$ cat src/rtl/noc_router_pkg.sv
// Shared constants, state types and helpers for the NoC router endpoint.
package noc_router_pkg;

   localparam logic [1:0]  AXI_BURST_INCR  = 2'b01;
   localparam logic [1:0]  AXI_RESP_OKAY   = 2'b00;
   localparam logic [1:0]  AXI_RESP_DECERR = 2'b11;

   localparam logic [11:0] APB_ID_ADDR     = 12'h100;

   localparam logic [31:0] BASE_RST0       = 32'h4000_0000;
   localparam logic [31:0] BASE_RST_STEP   = 32'h1000_0000;
   localparam logic [31:0] MASK_RST        = 32'hF000_0000;
   localparam logic [31:0] ID_PREFIX       = 32'h5254_0000;

   typedef enum logic [1:0] {W_IDLE, W_ADDR, W_DATA, W_RESP} wr_state_e;
   typedef enum logic [1:0] {R_IDLE, R_ADDR, R_DATA} rd_state_e;

   function automatic logic [31:0] id_value(input int unsigned ports);
      return ID_PREFIX | 32'(ports);
   endfunction

   function automatic logic [31:0] base_reset(input int unsigned idx);
      return BASE_RST0 + 32'(idx) * BASE_RST_STEP;
   endfunction

endpackage

$ cat src/rtl/noc_router_if.sv
// AXI4 (no IDs) bundle; N lanes flattened with lane i at slice i.
interface noc_router_if #(
   parameter int unsigned N  = 1,
   parameter int unsigned AW = 32,
   parameter int unsigned DW = 64
);
   logic [N-1:0]        awvalid, awready;
   logic [N*AW-1:0]     awaddr;
   logic [N*8-1:0]      awlen;
   logic [N*3-1:0]      awsize;
   logic [N*2-1:0]      awburst;
   logic [N-1:0]        wvalid, wready, wlast;
   logic [N*DW-1:0]     wdata;
   logic [N*DW/8-1:0]   wstrb;
   logic [N-1:0]        bvalid, bready;
   logic [N*2-1:0]      bresp;
   logic [N-1:0]        arvalid, arready;
   logic [N*AW-1:0]     araddr;
   logic [N*8-1:0]      arlen;
   logic [N*3-1:0]      arsize;
   logic [N*2-1:0]      arburst;
   logic [N-1:0]        rvalid, rready, rlast;
   logic [N*DW-1:0]     rdata;
   logic [N*2-1:0]      rresp;

   modport master (
      output awvalid, awaddr, awlen, awsize, awburst, input awready,
      output wvalid, wdata, wstrb, wlast, input wready,
      input  bvalid, bresp, output bready,
      output arvalid, araddr, arlen, arsize, arburst, input arready,
      input  rvalid, rdata, rresp, rlast, output rready
   );

   modport slave (
      input  awvalid, awaddr, awlen, awsize, awburst, output awready,
      input  wvalid, wdata, wstrb, wlast, output wready,
      output bvalid, bresp, input bready,
      input  arvalid, araddr, arlen, arsize, arburst, output arready,
      output rvalid, rdata, rresp, rlast, input rready
   );
endinterface

$ cat src/rtl/noc_router_regs.sv
// APB routing register file (BASE/MASK per port, ID) and dual address decoder.
module noc_router_regs
   import noc_router_pkg::*;
#(
   parameter int unsigned PORTS = 3,
   parameter int unsigned AW    = 32,
   parameter int unsigned SELW  = 2
) (
   input  logic            clk,
   input  logic            rst,
   input  logic [11:0]     paddr,
   input  logic            psel,
   input  logic            penable,
   input  logic            pwrite,
   input  logic [31:0]     pwdata,
   output logic [31:0]     prdata,
   output logic            pready,
   output logic            pslverr,
   input  logic [AW-1:0]   aw_addr,
   output logic [SELW-1:0] aw_sel,
   output logic            aw_hit,
   input  logic [AW-1:0]   ar_addr,
   output logic [SELW-1:0] ar_sel,
   output logic            ar_hit
);
   logic [31:0] base_q [PORTS];
   logic [31:0] mask_q [PORTS];
   logic        access, reg_map, id_map;

   assign access  = psel & penable;
   assign reg_map = (paddr[1:0] == 2'b00) && (32'(paddr[11:3]) < PORTS);
   assign id_map  = (paddr == APB_ID_ADDR);
   assign pready  = 1'b1;
   assign pslverr = access & (~(reg_map | id_map) | (id_map & pwrite));

   // Register update on the access phase of an APB write
   always_ff @(posedge clk) begin
      for (int unsigned i = 0; i < PORTS; i++) begin
         if (rst) begin
            base_q[i] <= base_reset(i);
            mask_q[i] <= MASK_RST;
         end else if (access && pwrite && reg_map && paddr[11:3] == 9'(i)) begin
            if (paddr[2]) mask_q[i] <= pwdata;
            else          base_q[i] <= pwdata;
         end
      end
   end

   // Combinational read mux; unmapped addresses read as zero
   always_comb begin
      prdata = '0;
      if (!rst) begin
         if (id_map) begin
            prdata = id_value(PORTS);
         end else begin
            for (int unsigned i = 0; i < PORTS; i++) begin
               if (reg_map && paddr[11:3] == 9'(i))
                  prdata = paddr[2] ? mask_q[i] : base_q[i];
            end
         end
      end
   end

   // Returns {hit, sel}; the lowest matching index wins
   function automatic logic [SELW:0] decode(input logic [AW-1:0] addr);
      logic [SELW:0] r;
      r = '0;
      for (int unsigned i = 0; i < PORTS; i++) begin
         if (!r[SELW] && ((32'(addr) & mask_q[i]) == base_q[i]))
            r = {1'b1, SELW'(i)};
      end
      return r;
   endfunction

   assign {aw_hit, aw_sel} = decode(aw_addr);
   assign {ar_hit, ar_sel} = decode(ar_addr);

endmodule

$ cat src/rtl/noc_router_top.sv
// Address-routed AXI4 router endpoint: one slave port fanned out to PORTS masters,
// one outstanding write and one outstanding read, routing programmed over APB.
module noc_router_top
   import noc_router_pkg::*;
#(
   parameter int unsigned PORTS = 3,
   parameter int unsigned AW    = 32,
   parameter int unsigned DW    = 64
) (
   input  logic        clk,
   input  logic        rst,
   noc_router_if.slave  s,
   noc_router_if.master m,
   input  logic [11:0] paddr,
   input  logic        psel,
   input  logic        penable,
   input  logic        pwrite,
   input  logic [31:0] pwdata,
   output logic [31:0] prdata,
   output logic        pready,
   output logic        pslverr
);
   localparam int unsigned SELW = (PORTS > 1) ? $clog2(PORTS) : 1;

   wr_state_e       w_state, w_next;
   rd_state_e       r_state, r_next;
   logic [SELW-1:0] aw_sel, ar_sel, aw_sel_q, ar_sel_q;
   logic            aw_hit, ar_hit, aw_hit_q, ar_hit_q;
   logic [AW-1:0]   aw_addr_q, ar_addr_q;
   logic [7:0]      aw_len_q, ar_len_q, r_cnt_q;
   logic [2:0]      aw_size_q, ar_size_q;
   logic [1:0]      aw_burst_q, ar_burst_q;

   noc_router_regs #(.PORTS(PORTS), .AW(AW), .SELW(SELW)) u_regs (
      .clk(clk), .rst(rst),
      .paddr(paddr), .psel(psel), .penable(penable), .pwrite(pwrite),
      .pwdata(pwdata), .prdata(prdata), .pready(pready), .pslverr(pslverr),
      .aw_addr(s.awaddr), .aw_sel(aw_sel), .aw_hit(aw_hit),
      .ar_addr(s.araddr), .ar_sel(ar_sel), .ar_hit(ar_hit)
   );

   // Payloads are broadcast; only the selected port sees a valid
   assign m.awaddr  = {PORTS{aw_addr_q}};
   assign m.awlen   = {PORTS{aw_len_q}};
   assign m.awsize  = {PORTS{aw_size_q}};
   assign m.awburst = {PORTS{aw_burst_q}};
   assign m.wdata   = {PORTS{s.wdata}};
   assign m.wstrb   = {PORTS{s.wstrb}};
   assign m.wlast   = {PORTS{s.wlast}};
   assign m.araddr  = {PORTS{ar_addr_q}};
   assign m.arlen   = {PORTS{ar_len_q}};
   assign m.arsize  = {PORTS{ar_size_q}};
   assign m.arburst = {PORTS{ar_burst_q}};

   // Write state and latched AW fields with their decode result
   always_ff @(posedge clk) begin
      if (rst) begin
         w_state <= W_IDLE;
      end else begin
         w_state <= w_next;
         if (w_state == W_IDLE && s.awvalid) begin
            aw_addr_q  <= s.awaddr;
            aw_len_q   <= s.awlen;
            aw_size_q  <= s.awsize;
            aw_burst_q <= s.awburst;
            aw_sel_q   <= aw_sel;
            aw_hit_q   <= aw_hit;
         end
      end
   end

   // Write next-state and channel steering
   always_comb begin
      w_next    = w_state;
      s.awready = 1'b0;
      s.wready  = 1'b0;
      s.bvalid  = 1'b0;
      s.bresp   = AXI_RESP_OKAY;
      m.awvalid = '0;
      m.wvalid  = '0;
      m.bready  = '0;
      case (w_state)
         W_IDLE: begin
            s.awready = ~rst;
            if (s.awvalid && !rst) w_next = aw_hit ? W_ADDR : W_DATA;
         end
         W_ADDR: begin
            m.awvalid[aw_sel_q] = 1'b1;
            if (m.awready[aw_sel_q]) w_next = W_DATA;
         end
         W_DATA: begin
            if (aw_hit_q) begin
               m.wvalid[aw_sel_q] = s.wvalid;
               s.wready = m.wready[aw_sel_q];
               if (s.wvalid && m.wready[aw_sel_q] && s.wlast) w_next = W_RESP;
            end else begin
               s.wready = 1'b1;
               if (s.wvalid && s.wlast) w_next = W_RESP;
            end
         end
         W_RESP: begin
            if (aw_hit_q) begin
               s.bvalid = m.bvalid[aw_sel_q];
               s.bresp  = m.bresp[2*aw_sel_q +: 2];
               m.bready[aw_sel_q] = s.bready;
               if (m.bvalid[aw_sel_q] && s.bready) w_next = W_IDLE;
            end else begin
               s.bvalid = 1'b1;
               s.bresp  = AXI_RESP_DECERR;
               if (s.bready) w_next = W_IDLE;
            end
         end
         default: w_next = W_IDLE;
      endcase
   end

   // Read state, latched AR fields and the beat counter used for miss bursts
   always_ff @(posedge clk) begin
      if (rst) begin
         r_state <= R_IDLE;
         r_cnt_q <= '0;
      end else begin
         r_state <= r_next;
         if (r_state == R_IDLE && s.arvalid) begin
            ar_addr_q  <= s.araddr;
            ar_len_q   <= s.arlen;
            ar_size_q  <= s.arsize;
            ar_burst_q <= s.arburst;
            ar_sel_q   <= ar_sel;
            ar_hit_q   <= ar_hit;
            r_cnt_q    <= '0;
         end else if (r_state == R_DATA && !ar_hit_q && s.rready) begin
            r_cnt_q <= r_cnt_q + 8'd1;
         end
      end
   end

   // Read next-state and channel steering; misses synthesise a DECERR burst
   always_comb begin
      r_next    = r_state;
      s.arready = 1'b0;
      s.rvalid  = 1'b0;
      s.rdata   = '0;
      s.rresp   = AXI_RESP_OKAY;
      s.rlast   = 1'b0;
      m.arvalid = '0;
      m.rready  = '0;
      case (r_state)
         R_IDLE: begin
            s.arready = ~rst;
            if (s.arvalid && !rst) r_next = ar_hit ? R_ADDR : R_DATA;
         end
         R_ADDR: begin
            m.arvalid[ar_sel_q] = 1'b1;
            if (m.arready[ar_sel_q]) r_next = R_DATA;
         end
         R_DATA: begin
            if (ar_hit_q) begin
               s.rvalid = m.rvalid[ar_sel_q];
               s.rdata  = m.rdata[DW*ar_sel_q +: DW];
               s.rresp  = m.rresp[2*ar_sel_q +: 2];
               s.rlast  = m.rlast[ar_sel_q];
               m.rready[ar_sel_q] = s.rready;
               if (m.rvalid[ar_sel_q] && s.rready && m.rlast[ar_sel_q]) r_next = R_IDLE;
            end else begin
               s.rvalid = 1'b1;
               s.rresp  = AXI_RESP_DECERR;
               s.rlast  = (r_cnt_q == ar_len_q);
               if (s.rready && r_cnt_q == ar_len_q) r_next = R_IDLE;
            end
         end
         default: r_next = R_IDLE;
      endcase
   end

endmodule

$ cat src/flat_wrapper.sv
// flat-port wrapper written by rule: the top's interface ports become plain ports
module noc_router_top_flat import noc_router_pkg::*;
#(
   parameter int unsigned PORTS = 3,
   parameter int unsigned AW    = 32,
   parameter int unsigned DW    = 64
)
  (clk, rst, paddr, psel, penable, pwrite, pwdata, prdata, pready, pslverr, s_awvalid, s_awaddr, s_awlen, s_awsize, s_awburst, s_awready, s_wvalid, s_wdata, s_wstrb, s_wlast, s_wready, s_bvalid, s_bresp, s_bready, s_arvalid, s_araddr, s_arlen, s_arsize, s_arburst, s_arready, s_rvalid, s_rdata, s_rresp, s_rlast, s_rready, m_awvalid, m_awaddr, m_awlen, m_awsize, m_awburst, m_awready, m_wvalid, m_wdata, m_wstrb, m_wlast, m_wready, m_bvalid, m_bresp, m_bready, m_arvalid, m_araddr, m_arlen, m_arsize, m_arburst, m_arready, m_rvalid, m_rdata, m_rresp, m_rlast, m_rready);
  noc_router_if #(.N(1), .AW(AW), .DW(DW)) s_i ();
  noc_router_if #(.N(PORTS), .AW(AW), .DW(DW)) m_i ();
  input  logic clk;
  input  logic rst;
  input  logic [11:0] paddr;
  input  logic psel;
  input  logic penable;
  input  logic pwrite;
  input  logic [31:0] pwdata;
  output logic [31:0] prdata;
  output logic pready;
  output logic pslverr;
  input wire logic [$bits(s_i.awvalid)-1:0] s_awvalid;
  input wire logic [$bits(s_i.awaddr)-1:0] s_awaddr;
  input wire logic [$bits(s_i.awlen)-1:0] s_awlen;
  input wire logic [$bits(s_i.awsize)-1:0] s_awsize;
  input wire logic [$bits(s_i.awburst)-1:0] s_awburst;
  output wire logic [$bits(s_i.awready)-1:0] s_awready;
  input wire logic [$bits(s_i.wvalid)-1:0] s_wvalid;
  input wire logic [$bits(s_i.wdata)-1:0] s_wdata;
  input wire logic [$bits(s_i.wstrb)-1:0] s_wstrb;
  input wire logic [$bits(s_i.wlast)-1:0] s_wlast;
  output wire logic [$bits(s_i.wready)-1:0] s_wready;
  output wire logic [$bits(s_i.bvalid)-1:0] s_bvalid;
  output wire logic [$bits(s_i.bresp)-1:0] s_bresp;
  input wire logic [$bits(s_i.bready)-1:0] s_bready;
  input wire logic [$bits(s_i.arvalid)-1:0] s_arvalid;
  input wire logic [$bits(s_i.araddr)-1:0] s_araddr;
  input wire logic [$bits(s_i.arlen)-1:0] s_arlen;
  input wire logic [$bits(s_i.arsize)-1:0] s_arsize;
  input wire logic [$bits(s_i.arburst)-1:0] s_arburst;
  output wire logic [$bits(s_i.arready)-1:0] s_arready;
  output wire logic [$bits(s_i.rvalid)-1:0] s_rvalid;
  output wire logic [$bits(s_i.rdata)-1:0] s_rdata;
  output wire logic [$bits(s_i.rresp)-1:0] s_rresp;
  output wire logic [$bits(s_i.rlast)-1:0] s_rlast;
  input wire logic [$bits(s_i.rready)-1:0] s_rready;
  output wire logic [$bits(m_i.awvalid)-1:0] m_awvalid;
  output wire logic [$bits(m_i.awaddr)-1:0] m_awaddr;
  output wire logic [$bits(m_i.awlen)-1:0] m_awlen;
  output wire logic [$bits(m_i.awsize)-1:0] m_awsize;
  output wire logic [$bits(m_i.awburst)-1:0] m_awburst;
  input wire logic [$bits(m_i.awready)-1:0] m_awready;
  output wire logic [$bits(m_i.wvalid)-1:0] m_wvalid;
  output wire logic [$bits(m_i.wdata)-1:0] m_wdata;
  output wire logic [$bits(m_i.wstrb)-1:0] m_wstrb;
  output wire logic [$bits(m_i.wlast)-1:0] m_wlast;
  input wire logic [$bits(m_i.wready)-1:0] m_wready;
  input wire logic [$bits(m_i.bvalid)-1:0] m_bvalid;
  input wire logic [$bits(m_i.bresp)-1:0] m_bresp;
  output wire logic [$bits(m_i.bready)-1:0] m_bready;
  output wire logic [$bits(m_i.arvalid)-1:0] m_arvalid;
  output wire logic [$bits(m_i.araddr)-1:0] m_araddr;
  output wire logic [$bits(m_i.arlen)-1:0] m_arlen;
  output wire logic [$bits(m_i.arsize)-1:0] m_arsize;
  output wire logic [$bits(m_i.arburst)-1:0] m_arburst;
  input wire logic [$bits(m_i.arready)-1:0] m_arready;
  input wire logic [$bits(m_i.rvalid)-1:0] m_rvalid;
  input wire logic [$bits(m_i.rdata)-1:0] m_rdata;
  input wire logic [$bits(m_i.rresp)-1:0] m_rresp;
  input wire logic [$bits(m_i.rlast)-1:0] m_rlast;
  output wire logic [$bits(m_i.rready)-1:0] m_rready;
  assign s_i.awvalid = s_awvalid;
  assign s_i.awaddr = s_awaddr;
  assign s_i.awlen = s_awlen;
  assign s_i.awsize = s_awsize;
  assign s_i.awburst = s_awburst;
  assign s_awready = s_i.awready;
  assign s_i.wvalid = s_wvalid;
  assign s_i.wdata = s_wdata;
  assign s_i.wstrb = s_wstrb;
  assign s_i.wlast = s_wlast;
  assign s_wready = s_i.wready;
  assign s_bvalid = s_i.bvalid;
  assign s_bresp = s_i.bresp;
  assign s_i.bready = s_bready;
  assign s_i.arvalid = s_arvalid;
  assign s_i.araddr = s_araddr;
  assign s_i.arlen = s_arlen;
  assign s_i.arsize = s_arsize;
  assign s_i.arburst = s_arburst;
  assign s_arready = s_i.arready;
  assign s_rvalid = s_i.rvalid;
  assign s_rdata = s_i.rdata;
  assign s_rresp = s_i.rresp;
  assign s_rlast = s_i.rlast;
  assign s_i.rready = s_rready;
  assign m_awvalid = m_i.awvalid;
  assign m_awaddr = m_i.awaddr;
  assign m_awlen = m_i.awlen;
  assign m_awsize = m_i.awsize;
  assign m_awburst = m_i.awburst;
  assign m_i.awready = m_awready;
  assign m_wvalid = m_i.wvalid;
  assign m_wdata = m_i.wdata;
  assign m_wstrb = m_i.wstrb;
  assign m_wlast = m_i.wlast;
  assign m_i.wready = m_wready;
  assign m_i.bvalid = m_bvalid;
  assign m_i.bresp = m_bresp;
  assign m_bready = m_i.bready;
  assign m_arvalid = m_i.arvalid;
  assign m_araddr = m_i.araddr;
  assign m_arlen = m_i.arlen;
  assign m_arsize = m_i.arsize;
  assign m_arburst = m_i.arburst;
  assign m_i.arready = m_arready;
  assign m_i.rvalid = m_rvalid;
  assign m_i.rdata = m_rdata;
  assign m_i.rresp = m_rresp;
  assign m_i.rlast = m_rlast;
  assign m_rready = m_i.rready;
  noc_router_top #(.PORTS(PORTS), .AW(AW), .DW(DW)) u_core (.clk(clk), .rst(rst), .s(s_i), .m(m_i), .paddr(paddr), .psel(psel), .penable(penable), .pwrite(pwrite), .pwdata(pwdata), .prdata(prdata), .pready(pready), .pslverr(pslverr));
endmodule
$ cat config.mk
export PLATFORM = asap7
export DESIGN_NAME = noc_router_top_flat
export DESIGN_NICKNAME = d
export VERILOG_FILES = /design/src/rtl/noc_router_pkg.sv /design/src/rtl/noc_router_if.sv /design/src/rtl/noc_router_regs.sv /design/src/rtl/noc_router_top.sv /design/src/flat_wrapper.sv
export SDC_FILE = /design/constraint.sdc
export NUM_CORES = 1
export LEC_CHECK = 0
export ABC_AREA = 1
export BUFFER_PORTS_ARGS = -buffer_cell BUFx4_ASAP7_75t_R
export CAP_MARGIN = 10
export CORE_AREA = 0.5 0.5 35.6 35.8
export CORNER = WC
export DETAILED_ROUTE_END_ITERATION = 10
export DIE_AREA = 0 0 36.1 36.3
export GPL_TIMING_DRIVEN = 1
export MAX_ROUTING_LAYER = M5
export SLEW_MARGIN = 20
export SYNTH_ARGS = -nofsm -noshare
export SYNTH_HDL_FRONTEND = slang
export SYNTH_HIERARCHICAL = 1
export SYNTH_MINIMUM_KEEP_SIZE = 0
export SYNTH_SLANG_ARGS = --single-unit
$ cat constraint.sdc
# times in ps, capacitances in fF
create_clock -name clk -period 610 [get_ports clk]
set_clock_uncertainty 15 [all_clocks]
set_input_delay 0 -clock clk [delete_from_list [all_inputs] [get_ports clk]]
set_output_delay 0 -clock clk [all_outputs]
set_load 2 [all_outputs]
Yosys cells after proc, flatten, opt, wreduce, memory -nomap -nowiden --
Memory sizes are Yosys's and may differ from the RTL's. Cells that the tools add are included.
Storage, ports and cells: RAM bits 192, latch bits 0, word-level logic and storage cells 215, memories kept 2, bits in registers 108, bits of input ports 439, bits in read-only memories 0
Cells by class: reductions and logical operators 43, mux-type cells 99, divide/modulo/power cells 0, $add $sub $neg 1, shift operators 3, multipliers 0, order comparisons 5, bitwise gates (word level) 22, equal/unequal tests 25
Memory list:
- u_core.u_regs.base_q | depth 3, width 32, rd ports 3, clocked after memory_dff 0, write ports 3, RTL line noc_router_regs.sv:26 | logic [31:0] base_q [PORTS];
- u_core.u_regs.mask_q | depth 3, width 32, rd ports 3, clocked after memory_dff 0, write ports 3, RTL line noc_router_regs.sv:27 | logic [31:0] mask_q [PORTS];
Operator list (number):
- 2-to-1 mux 32 bit | 14
- AND 32 bit | 6
- == test 32 bit | 6
- variable part select 192 x 9 -> 64 bit | 1
- 2-to-1 mux 64 bit | 2
- 2-to-1 mux 3 bit | 14
- 2-to-1 mux 1 bit | 40
- 2-to-1 mux 2 bit | 19
- logical AND 1 bit | 28
- binary-select mux 1 bit (select 2 bit) | 6
- == test 12 x 9 -> 1 bit, second input constant | 1
- variable part select 6 x 4 -> 2 bit | 2
- AND 3 bit | 3
- == test 9 x 1 -> 1 bit, second input constant | 1
- == test 9 x 2 -> 1 bit, second input constant | 1
- zero test 9 bit | 1
- < comparator 9 x 2 -> 1 bit, second input constant | 1
- != test 3 bit, second input constant | 3
- adder 8 x 1 -> 8 bit, second input constant | 1
- == test 8 bit | 1
- OR 1 bit | 8
- case mux 2 bit (4 select lines) | 1
- == test 2 bit, second input constant | 3
- zero test 1 bit | 6
- 16 further kinds | 29

Logic depth before layout (Yosys ltp) --
Gate-level depths: netlist of the first run. An unclocked memory read counts as a cell.
depth in word-level cells 13, gate-level depth with buffers 15

Cells and area by module --
Netlist of the first run, hierarchy kept.
Modules (own cells, without submodules):
- noc_router_regs | area an instance 275.154 sq um, times used 1, cells each 2338
- noc_router_top | area an instance 127.910 sq um, times used 1, cells each 1228

Least setup slack after synthesis of the first run --
OpenSTA, ideal clock, no wires.
kind register to register, from mem u_core.u_regs.mask_q[1][21], to reg u_core.w_state[1], arrival 453.3 ps, cell stages (with the launch flop) 15, path slack 111.7 ps, library setup time 30.0 ps, path through DFFHQNx1 > BUFx2 > INVx1 > NAND2x1 > XOR2x2 > NAND2x1 > NOR2x1 > NAND2x1 > NOR2x1 > NAND2x1 > NAND3x1 > AO21x1 > NAND2x1 > NAND3x1 > AOI21x1
RTL lines:
- start, declared | RTL line noc_router_regs.sv:27
- end signal, assigned | RTL line noc_router_top.sv:60 | w_state <= w_next;
- end, declared | RTL line noc_router_top.sv:25 | wr_state_e w_state, w_next;

==> metrics.md, run 1 <==
| Metric | Value |
|---|---|
| Outcome | complete, no violations |
| Die Height | ~36 µm |
| Yosys synthesis warning count | 34 |
| Clock tree from TritonCTS | done |
| Terminating pin of the worst hold path | u_core/r_cnt_q[6] |
| Worst EP arrival | slightly above 700 ps |
| Seq/Total Area, Yosys | between 20 and 25% |
| Fraction of power spent switching nets | between 30 and 40% |
| Routed wire length | 18220 µm |
| Worst hold-check slack | approximately 5.2 ps |
| Setup slack, reg-to-reg | 7 ps |
| Area used by multi-input combinational logic | 245.3 µm² |
| Worst-case vdd ir drop | between 1500 and 2000 µV |
| Tightest Hold Check Type | input port to register |
| Area taken by flip-flops and latches | between 80 and 90 µm² |
| Sum of overflow across all layers after global routing | 0 |
| Drt initial violations | around 530 |
| Global-route wire length before repair | between 20000 and 25000 µm |
| Clock Pin Slew Worst Setup and Hold Paths | between 20 and 25 ps |
| Number of global-route vias before repair | approximately 31000 |
| Die X | ~36 µm |
| R2R depth | 15 |
| Worst slew margin relative to its limit | 20.31% |
| Number of nets in the final layout | 4912 |
| Post-synthesis area per instance | 0.1130 µm² |
| Floorplan die area | 1310 µm² |
| Netlist area before placement | 403.1 µm² |
| CP max-delay cell | DFFHQNx1 |
| Register share of total power | between 30% and 40% |
| Total clock buffers created by CTS | 20 |
| Skew-Pair Late Insertion Delay | around 140 ps |
| Standard-cell rows | 130 |
| Number of max-cap violations | 0 |
| Synthesized instance count | between 3000 and 4000 |
| Core region area | approximately 1200 µm² |
| Post-DP HPWL | 14630 µm |
| Kind of critical path | register to register |
| End of the worst register-to-register path | u_core/r_state[0] |
| Crit path max fanout | 5 |
| Maximum number of pins on one net before global-route repair | 74 |
| Ratio of cells with drive above 1 in the final layout | between 40% and 50% |
| Post-synthesis net count | ~4000 |
| Cell area power density | around 3700 nW/µm² |
| ANT cells | 0 |
| Switching power | 647.5 µW |
| Commonest non-fill, non-tap cell in the layout | BUFx4 |
| Distinct cell type count of the synthesized netlist | between 40 and 50 |
| Residual antenna-violating net count after detailed routing | 0 |
| Critical path data required time | approximately 700 ps |
| Cell class contributing the biggest share of worst-path delay | simple AND/OR/NAND/NOR gates |
| Slew at the pin closest to its max-slew limit | 255.0 ps |
| Placed Cells incl. Taps | 4120 |
| Synthesized flop and latch total | 300 |
| Pint | roughly 1.2 mW |
| Worst setup SP type | register |
| Final min period | 602.9 ps |
| Utilization after layout | 41.10% |
| Highest Clock Rate | 1659 MHz |
| Routability congestion estimate | about 0.74 |
| Number of cells on the worst hold path | 6 |
| DRC violation count after routing | 0 |
| Length of the first detailed-routing pass in iterations | 4 |
| H-tree depth reported by CTS | 1 |
| Average routed wire per standard cell | 3.786 µm |
| Combinational cell fraction of total power | between 40% and 50% |
| Slowest stage delay, CP | 115 ps |
| Ordered list of cells on the worst path | INVx1 > OAI21x1 > NAND2x1 > NOR2x1 > NAND2x1 > INVx1 > NAND2x1 > NOR2x1 > NAND2x1 > NAND3x1 > AND2x2 > AO21x1 > BUFx2 > AND2x2 > BUFx2 |
| Count of endpoints failing setup in the final report | 0 |
| Number of vias per cell after detailed routing | between 7 and 8 |
| Category of the worst setup path capture point | register |
| Reg2Reg Launch Point | u_core/u_regs/base_q[0][17] |
| Most used cell, CP | NAND2x1 |
| Maximum number of buffers from clock root to sink | 3 |
| Filler-free cell count of the finished design | around 4800 |
| Final-report hold violation count | 0 |
| Number of I/O pins | roughly 1100 |
| Commonest non-fill, non-tap cells in the layout | BUFx4 (760), BUFx2 (726), NAND2x1 (447) |
| Hold path start | s_arvalid |
| Power share of the clock group | approximately 23% |
| Static leakage power | about 7200 nW |
| Via Count | ~36000 |
| GRT Total Usage | between 20% and 30% |
| Clk sinks | 300 |
| Area added between synthesis and finish | 25.44% |
| Port Buf Inserts | around 760 |
| Count of filler cells inserted in the layout | 6380 |
| Final slew viol count | 0 |
| Fin crit share | a little over nine tenths |
| Root buffer cell | BUFx8 |
| Starting Density | between 30% and 40% |
| Sum of buffers and inverters on the critical path | 4 |
## worst reg2reg max path, stage delays in order, from the launching register on
cell      delay (ps)
DFFHQNx1         115
INVx1             52
OAI21x1           32
NAND2x1           33
NOR2x1            26
NAND2x1           33
INVx1             22
NAND2x1           24
NOR2x1            26
NAND2x1           27
NAND3x1           28
AND2x2            42
AO21x1            34
BUFx2             28
AND2x2            28
BUFx2             27
## routing by layer
layer,routed length [µm],vias up,global-route usage (%),share of wire (%)
M7,0,-,-,0
M6,0,0,-,0
M5,648,0,3.012,3.6
M4,3489,803,13.30,19
M3,7333,3094,27.70,40
M2,6748,19240,35.39,37
M1,-,12680,-,-
## area by class of cell
cell class / instances / share of cell area, %
tie cells: 1 / 0.008651
flip-flops and latches: 300 / 17.30
well taps: 326 / 1.880
multi-input cells: 2204 / 48.51
clock buffers: 30 / 1.698
clock inverters: 5 / 0.1874
repair buffers: 1520 / 26.65
inverters: 426 / 3.763
## cells in the mapped netlist (all sizes together)
library cell,number,area [µm²]
DFFHQN,300,87.48
AO221,4,0.5832
NAND2,506,47.71
BUF,636,51.48
AND4,12,1.225
XOR2,112,17.96
NOR3,30,4.943
AOI211,1,0.1750
XNOR2,5,0.8019
INV,426,18.95
AO21,241,21.10
OAI22,6,0.8748
NOR2,355,31.52
AND3,37,3.266
AOI21,111,12.95
OR4,1,0.1021
AO22,65,8.529
OA21,53,5.409
OAI21,306,35.69
OR2,1,0.08748
AOI22,11,1.604
OR3,3,0.2624
AND5,1,0.1166
AND2,107,12.16
NAND3,234,37.92
OA211,1,0.1166
TIEHI,1,0.04374
## power groups by stage
stage	registers, mW	clock network, mW	logic [mW]
3_5_place_dp	0.619	0	0.714
5_1_grt	0.607	0.442	0.860
2_1_floorplan	0.598	0	0.481
3_3_place_gp	0.619	0	0.712
6_report	0.604	0.427	0.839
4_1_cts	0.604	0.427	0.828
## registers in the layout (all words and copies together) (netlist names), 3 cells and up
signal                count
u_core/aw_len_q           8
u_core/ar_addr_q         32
u_core/ar_size_q          3
u_core/aw_addr_q         32
u_core/u_regs/base_q     96
u_core/u_regs/mask_q     96
u_core/aw_size_q          3
u_core/r_cnt_q            8
u_core/ar_len_q           8
## worst max-delay path by stage
stage,start,endpoint,slack [ps],depth (start not counted)
after floorplan,u_core/u_regs/mask_q[1][21],u_core/w_state[1],112,14
after global placement,u_core/u_regs/mask_q[1][16],u_core/w_state[1],73,13
after detailed placement,u_core/u_regs/mask_q[1][16],u_core/w_state[1],66,13
after CTS,u_core/ar_sel_q[1],s_rdata[19],4,7
after global routing,u_core/ar_sel_q[1],s_rdata[19],-0.02,7
final,u_core/u_regs/base_q[0][17],u_core/r_state[0],7,15
## logic make-up (layout without fill, tap and decap cells)
family          after synthesis  after routing  share of synthesized area (%)
xor+xnor                    117            117                          4.655
buf+inv                    1062           1981                          17.48
simple gates               1287           1288                          34.56
other cells                   1              1                        0.01085
compound gates              799            799                          21.59
flops                       300            300                          21.70
## stage by stage
stage,setup TNS (ps),power (mW),setup WS (ps),area [µm²]
after floorplan,0,1.079,111.7,403.1
after global placement,0,1.332,73.37,448.0
after detailed placement,0,1.332,66.22,448.0
after CTS,0,1.859,4.271,505.1
after global routing,-0.02121,1.910,-0.02121,505.6
final,0,1.870,7.056,505.6
## what timing repair did
action	4_1_cts	5_1_grt
hold endpoints to repair	516	2
cloned	0	1
setup buffers	1	2
endpoints found under the setup margin	46	19
hold buffers	651	2
gates resized for setup	4	3
pin swaps	0	2
Note: power is estimated with default switching activity, not from simulation.
==> run 2, diff against run 1 <==
- clock period: 610 -> 613 ps (I/O delays scaled with it)
==> metrics.md, run 2 (synthesized netlist as in run 1, its figures left out) <==
| Metric | Value |
|---|---|
| Count of filler cells inserted in the layout | 6289 |
| Number of global-route vias before repair | between 30000 and 40000 |
| M4 WL | between 3000 and 4000 µm |
| Switching power | around 640 µW |
| Clock tree from TritonCTS | done |
| Outcome | complete, no violations |
| GRT Total Usage | between 20% and 30% |
| Static leakage power | around 7200 nW |
| Routed length on M2 | about 6800 µm |
| Commonest non-fill, non-tap cell in the layout | BUFx4 |
| Post-DP Area | approximately 450 µm² |
| Worst-case vdd ir drop | about 2100 µV |
| ANT cells | 0 |
| Starting Density | between 30% and 40% |
| Routability congestion estimate | ~0.74 |
| Maximum number of buffers from clock root to sink | 3 |
| Power share of the clock group | 23.2% |
| Via Count | 35949 |
| Fraction of power spent switching nets | 34.15% |
| Root buffer cell | BUFx8 |
| Standard-cell rows | 130 |
| Die Height | about 36 µm |
| Maximum number of pins on one net before global-route repair | 71 |
| Slew at the pin closest to its max-slew limit | about 270 ps |
| Length of the first detailed-routing pass in iterations | 4 |
| Drt initial violations | 523 |
| Ratio of cells with drive above 1 in the final layout | 43.04% |
| Routed length on M3 | approximately 7200 µm |
| Register share of total power | approximately 32% |
| Area added between synthesis and finish | 25.80% |
| Cell area power density | 3690 nW/µm² |
| Sum of overflow across all layers after global routing | 0 |
| Number of I/O pins | 1051 |
| Filler-free cell count of the finished design | 4817 |
| Post-DP HPWL | approximately 15000 µm |
| Combinational cell fraction of total power | roughly 45% |
| Final slew viol count | 0 |
| Die X | 36.10 µm |
| Fin crit share | about 97% |
| Worst EP arrival | between 600 and 700 ps |
| Count of endpoints failing setup in the final report | 0 |
| Total clock buffers created by CTS | 20 |
| Number of vias per cell after detailed routing | around 7.5 |
| Commonest non-fill, non-tap cells in the layout | BUFx4 (760), BUFx2 (725), NAND2x1 (447) |
| DRC violation count after routing | 0 |
| Core region area | between 1000 and 1500 µm² |
| Global-route wire length before repair | ~24000 µm |
| Routed wire length | roughly 18000 µm |
| Final-report hold violation count | 0 |
| Tightest Hold Check Type | input port to register |
| Registers with the most flip-flops | u_core/u_regs/base_q x96, u_core/u_regs/mask_q x96 |
| Setup repair after global routing missed its margin | no |
| Port Buf Inserts | between 700 and 800 |
| Average routed wire per standard cell | roughly 3.8 µm |
| Critical path data required time | around 720 ps |
| Final min period | between 500 and 600 ps |
| H-tree depth reported by CTS | 1 |
| Clock Pin Slew Worst Setup and Hold Paths | between 20 and 25 ps |
| Floorplan die area | 1310 µm² |
| Residual antenna-violating net count after detailed routing | 0 |
| Crit path max fanout | 5 |
| Placed Cells incl. Taps | 4125 |
| Utilization after layout | ~41% |
| Pint | ~1.2 mW |
| Kind of critical path | register to register |
| Setup_tns | 0 ps |
| Number of nets in the final layout | just under 5000 |
| Total power | 1.871 mW |
| Category of the worst setup path capture point | register |
| Post-route cell area | roughly 510 µm² |
| Worst setup SP type | register |
| Highest Clock Rate | 1690 MHz |
| Clk sinks | 300 |
| Worst slew margin relative to its limit | between 10% and 20% |
| Skew-Pair Late Insertion Delay | about 130 ps |
| Number of max-cap violations | 0 |
-- run 2: power groups by stage --
stage / clock, mW / sequential, mW / combinational (mW)
final: 0.433 / 0.601 / 0.837
after global routing: 0.448 / 0.604 / 0.860
after CTS: 0.434 / 0.600 / 0.825
after detailed placement: 0 / 0.615 / 0.710
after global placement: 0 / 0.616 / 0.709
after floorplan: 0 / 0.595 / 0.479
-- run 2: what timing repair did --
action | CTS | global route
pin swaps | 0 | 1
endpoints found under the hold margin | 516 | 0
setup buffers | 1 | 1
setup endpoints to repair | 10 | 21
hold buffers | 649 | 0
gates cloned | 0 | 1
gates resized for setup | 2 | 3
-- run 2: worst paths after layout --
kind,start,to,slack [ps],depth (start not counted)
worst min-delay path,s_arvalid,u_core/r_cnt_q[6],4,6
worst max register to register,u_core/u_regs/base_q[0][17],u_core/r_state[0],21,15
worst min register to register,u_core/u_regs/mask_q[2][5],u_core/u_regs/mask_q[2][5],62,1
worst max-delay path,u_core/u_regs/base_q[0][17],u_core/r_state[0],21,15
-- run 2: layout make-up --
class,count,area [µm²],share of cell area [%]
clock buffer,31,9.054,1.786
clock inverter,5,0.3937,0.07764
inverter,426,18.97,3.741
multi-input combinational,2204,245.3,48.39
sequential,300,87.48,17.25
tap,326,9.506,1.875
tie,1,0.04374,0.008626
timing repair buffer,1524,136.3,26.87
-- run 2: per-layer routing --
layer | track usage, % | up-vias | part of all wire, %
M4 | 12.82 | 806 | 19
M7 | - | - | 0
M5 | 3.139 | 0 | 3.7
M2 | 35.68 | 19353 | 38
M6 | - | 0 | 0
M1 | - | 12689 | -
M3 | 27.08 | 3101 | 40
-- run 2: worst max-delay path, stage by stage, from the launching register on --
cell and delay (ps):
DFFHQNx1 117, INVx1 47, OAI21x1 28, NAND2x1 29, NOR2x1 25, NAND2x1 34
INVx1 22, NAND2x1 23, NOR2x1 26, NAND2x1 29, NAND3x1 25, AND2x2 39
AO21x1 34, BUFx2 28, AND2x2 28, BUFx2 28
-- run 2: metrics by stage --
stage / hold WS [ps] / worst slack [ps]
2_1_floorplan: -23.68 / 114.7
3_3_place_gp: -14.91 / 74.54
3_5_place_dp: -14.91 / 68.69
4_1_cts: 0.01216 / 1.193
5_1_grt: 0.07663 / 7.874
6_report: 3.695 / 21.20
==> run 3, diff against run 2 <==
==> constraint.sdc (replaced) <==
# times in ps, capacitances in fF
create_clock -name clk -period 613 [get_ports clk]
set_clock_uncertainty 15 [all_clocks]
set_input_delay 91.95 -clock clk [delete_from_list [all_inputs] [get_ports clk]]
set_output_delay 91.95 -clock clk [all_outputs]
set_load 2 [all_outputs]
==> metrics.md, run 3 (synthesized netlist as in run 1, its figures left out) <==
| Metric | Value |
|---|---|
| Count of filler cells inserted in the layout | roughly 6200 |
| Skew-Pair Late Insertion Delay | approximately 130 ps |
| Tightest Hold Check Type | input port to register |
| Failing checks | setup timing |
| Final min period | between 600 and 700 ps |
| Core region area | approximately 1200 µm² |
| Number of vias per cell after detailed routing | between 7 and 8 |
| Total clock buffers created by CTS | 21 |
| Number of nets in the final layout | between 4000 and 5000 |
| Cell area power density | roughly 3700 nW/µm² |
| Clock Pin Slew Worst Setup and Hold Paths | around 22 ps |
| Routability congestion estimate | about 0.74 |
| Sum of overflow across all layers after global routing | 0 |
| M4 WL | roughly 3700 µm |
| Standard-cell rows | 130 |
| Die X | 36.10 µm |
| Routed length on M3 | 6886 µm |
| Crit path max fanout | 8 |
| Worst-case vdd ir drop | roughly 2100 µV |
| Routed wire length | about 18000 µm |
| Maximum number of pins on one net before global-route repair | roughly 40 |
| Critical path data required time | 506 ps |
| Post-DP Area | 453.7 µm² |
| Category of the worst setup path capture point | output port |
| Slew at the pin closest to its max-slew limit | 201.1 ps |
| Utilization after layout | roughly 39% |
| Routed length on M2 | between 6000 and 7000 µm |
| Clock tree from TritonCTS | done |
| Length of the first detailed-routing pass in iterations | 4 |
| DRC violation count after routing | 0 |
| Via Count | between 30000 and 40000 |
| Residual antenna-violating net count after detailed routing | 0 |
| Clk sinks | 300 |
| Reg2Reg Launch Point | u_core/u_regs/base_q[0][12] |
| Worst setup SP type | register |
| Port Buf Inserts | about 760 |
| ANT cells | 0 |
| Fin crit share | 103.4% |
| Global-route wire length before repair | approximately 23000 µm |
| Top routing layer in use | M5 |
| H-tree depth reported by CTS | 1 |
| End of the worst register-to-register path | u_core/w_state[1] |
| Count of endpoints failing setup in the final report | 60 |
| Worst hold-check slack | 7.091 ps |
| Starting Density | about a third |
| Average routed wire per standard cell | 4.139 µm |
| Commonest non-fill, non-tap cell in the layout | BUFx4 |
| Post-route cell area | between 400 and 500 µm² |
| Last element of the critical path | s_rdata[4] |
| Drt initial violations | 481 |
| Worst slew margin relative to its limit | between 30% and 40% |
| Root buffer cell | BUFx8 |
| Number of I/O pins | approximately 1100 |
| Setup crit start | u_core/ar_sel_q[1] |
| Floorplan die area | between 1000 and 1500 µm² |
| Fin worst setup slack | -20.85 ps |
| Final slew viol count | 0 |
| Setup repair after global routing missed its margin | yes |
| Number of max-cap violations | 0 |
| Registers with the most flip-flops | u_core/u_regs/base_q x96, u_core/u_regs/mask_q x96 |
| Kind of critical path | register to output port |
| Ratio of cells with drive above 1 in the final layout | between 30 and 40% |
| R2R depth | 12 |
| Outcome | complete, but fails checks |
| Highest Clock Rate | 1578 MHz |
| Number of global-route vias before repair | around 28000 |
| Commonest non-fill, non-tap cells in the layout | BUFx4 (695), NAND2x1 (445), INVx1 (405) |
| Pre-CTS WS | ~4.9 ps |
| Area added between synthesis and finish | 19.22% |
| Post-DP HPWL | 15060 µm |
| Die Height | between 30 and 40 µm |
| Maximum number of buffers from clock root to sink | 3 |
| Setup slack, reg-to-reg | between 50 and 60 ps |
| Worst EP arrival | around 530 ps |
| Final-report hold violation count | 0 |
| Total power | about 1.8 mW |
| Static leakage power | between 7000 and 8000 nW |
| GRT Total Usage | 20.45% |
run 3: cell count changes in the layout (fill, tap and decap cells not counted), sizes merged:
cell | previous run | this run
BUF | 1555 | 1065
AND2 | 108 | 110
INV | 431 | 434
run 3: per-layer routing:
layer	GRT usage, %	vias to the layer above
M1	-	11721
M2	34.08	18014
M3	25.81	2650
M4	14.86	871
M5	3.678	0
M6	-	0
M7	-	-
run 3: worst min-delay path by stage:
stage | from | endpoint | slack [ps] | cells after the start
detailed placement | u_core/u_regs/mask_q[0][24] | u_core/u_regs/mask_q[0][24] | 62 | 1
global route | s_araddr[24] | u_core/ar_addr_q[24] | 0.2 | 2
floorplan | u_core/u_regs/mask_q[1][24] | u_core/u_regs/mask_q[1][24] | 59 | 1
CTS | pwdata[15] | u_core/u_regs/mask_q[1][15] | 0.01 | 3
finish | s_araddr[19] | u_core/ar_addr_q[19] | 7 | 2
global placement | u_core/u_regs/mask_q[2][21] | u_core/u_regs/mask_q[2][21] | 61 | 1
run 3: where the power goes:
part	internal (mW)	switching (mW)
registers	0.545	0.0563
clock network	0.217	0.187
logic	0.380	0.364
run 3: through the flow:
stage          cells  setup TNS [ps]
6_report        4332          -553.0
5_1_grt         4332           -1711
4_1_cts         4306          -626.7
3_5_place_dp    4177               0
3_3_place_gp    4177               0
2_1_floorplan   3566               0
run 3: critical path: stages (launching register included):
cell and delay, ps:
DFFHQNx2 117, NAND2x2 43, INVx6 33, BUFx12f 36, AO22x2 48, AO21x1 46
AND2x4 33, BUFx6f 30
run 3: area by class of cell:
| class | instances | area (µm²) | share of cell area [%] |
|---|---|---|---|
| Sequential cell | 300 | 87.51 | 18.21 |
| Tap cell | 326 | 9.506 | 1.978 |
| Tie cell | 1 | 0.04374 | 0.009102 |
| Clock inverter | 8 | 0.8019 | 0.1669 |
| Multi-Input combinational cell | 2206 | 246.8 | 51.35 |
| Clock buffer | 29 | 7.859 | 1.635 |
| Timing Repair Buffer | 1036 | 108.9 | 22.67 |
| Inverter | 426 | 19.10 | 3.975 |
run 3: repair_timing:
item,CTS,global route
cloned,8,7
hold endpoints to repair,88,10
setup endpoints to repair,73,84
setup buffers,12,10
pin swaps,16,36
hold buffers,72,9
gates resized for setup,170,109
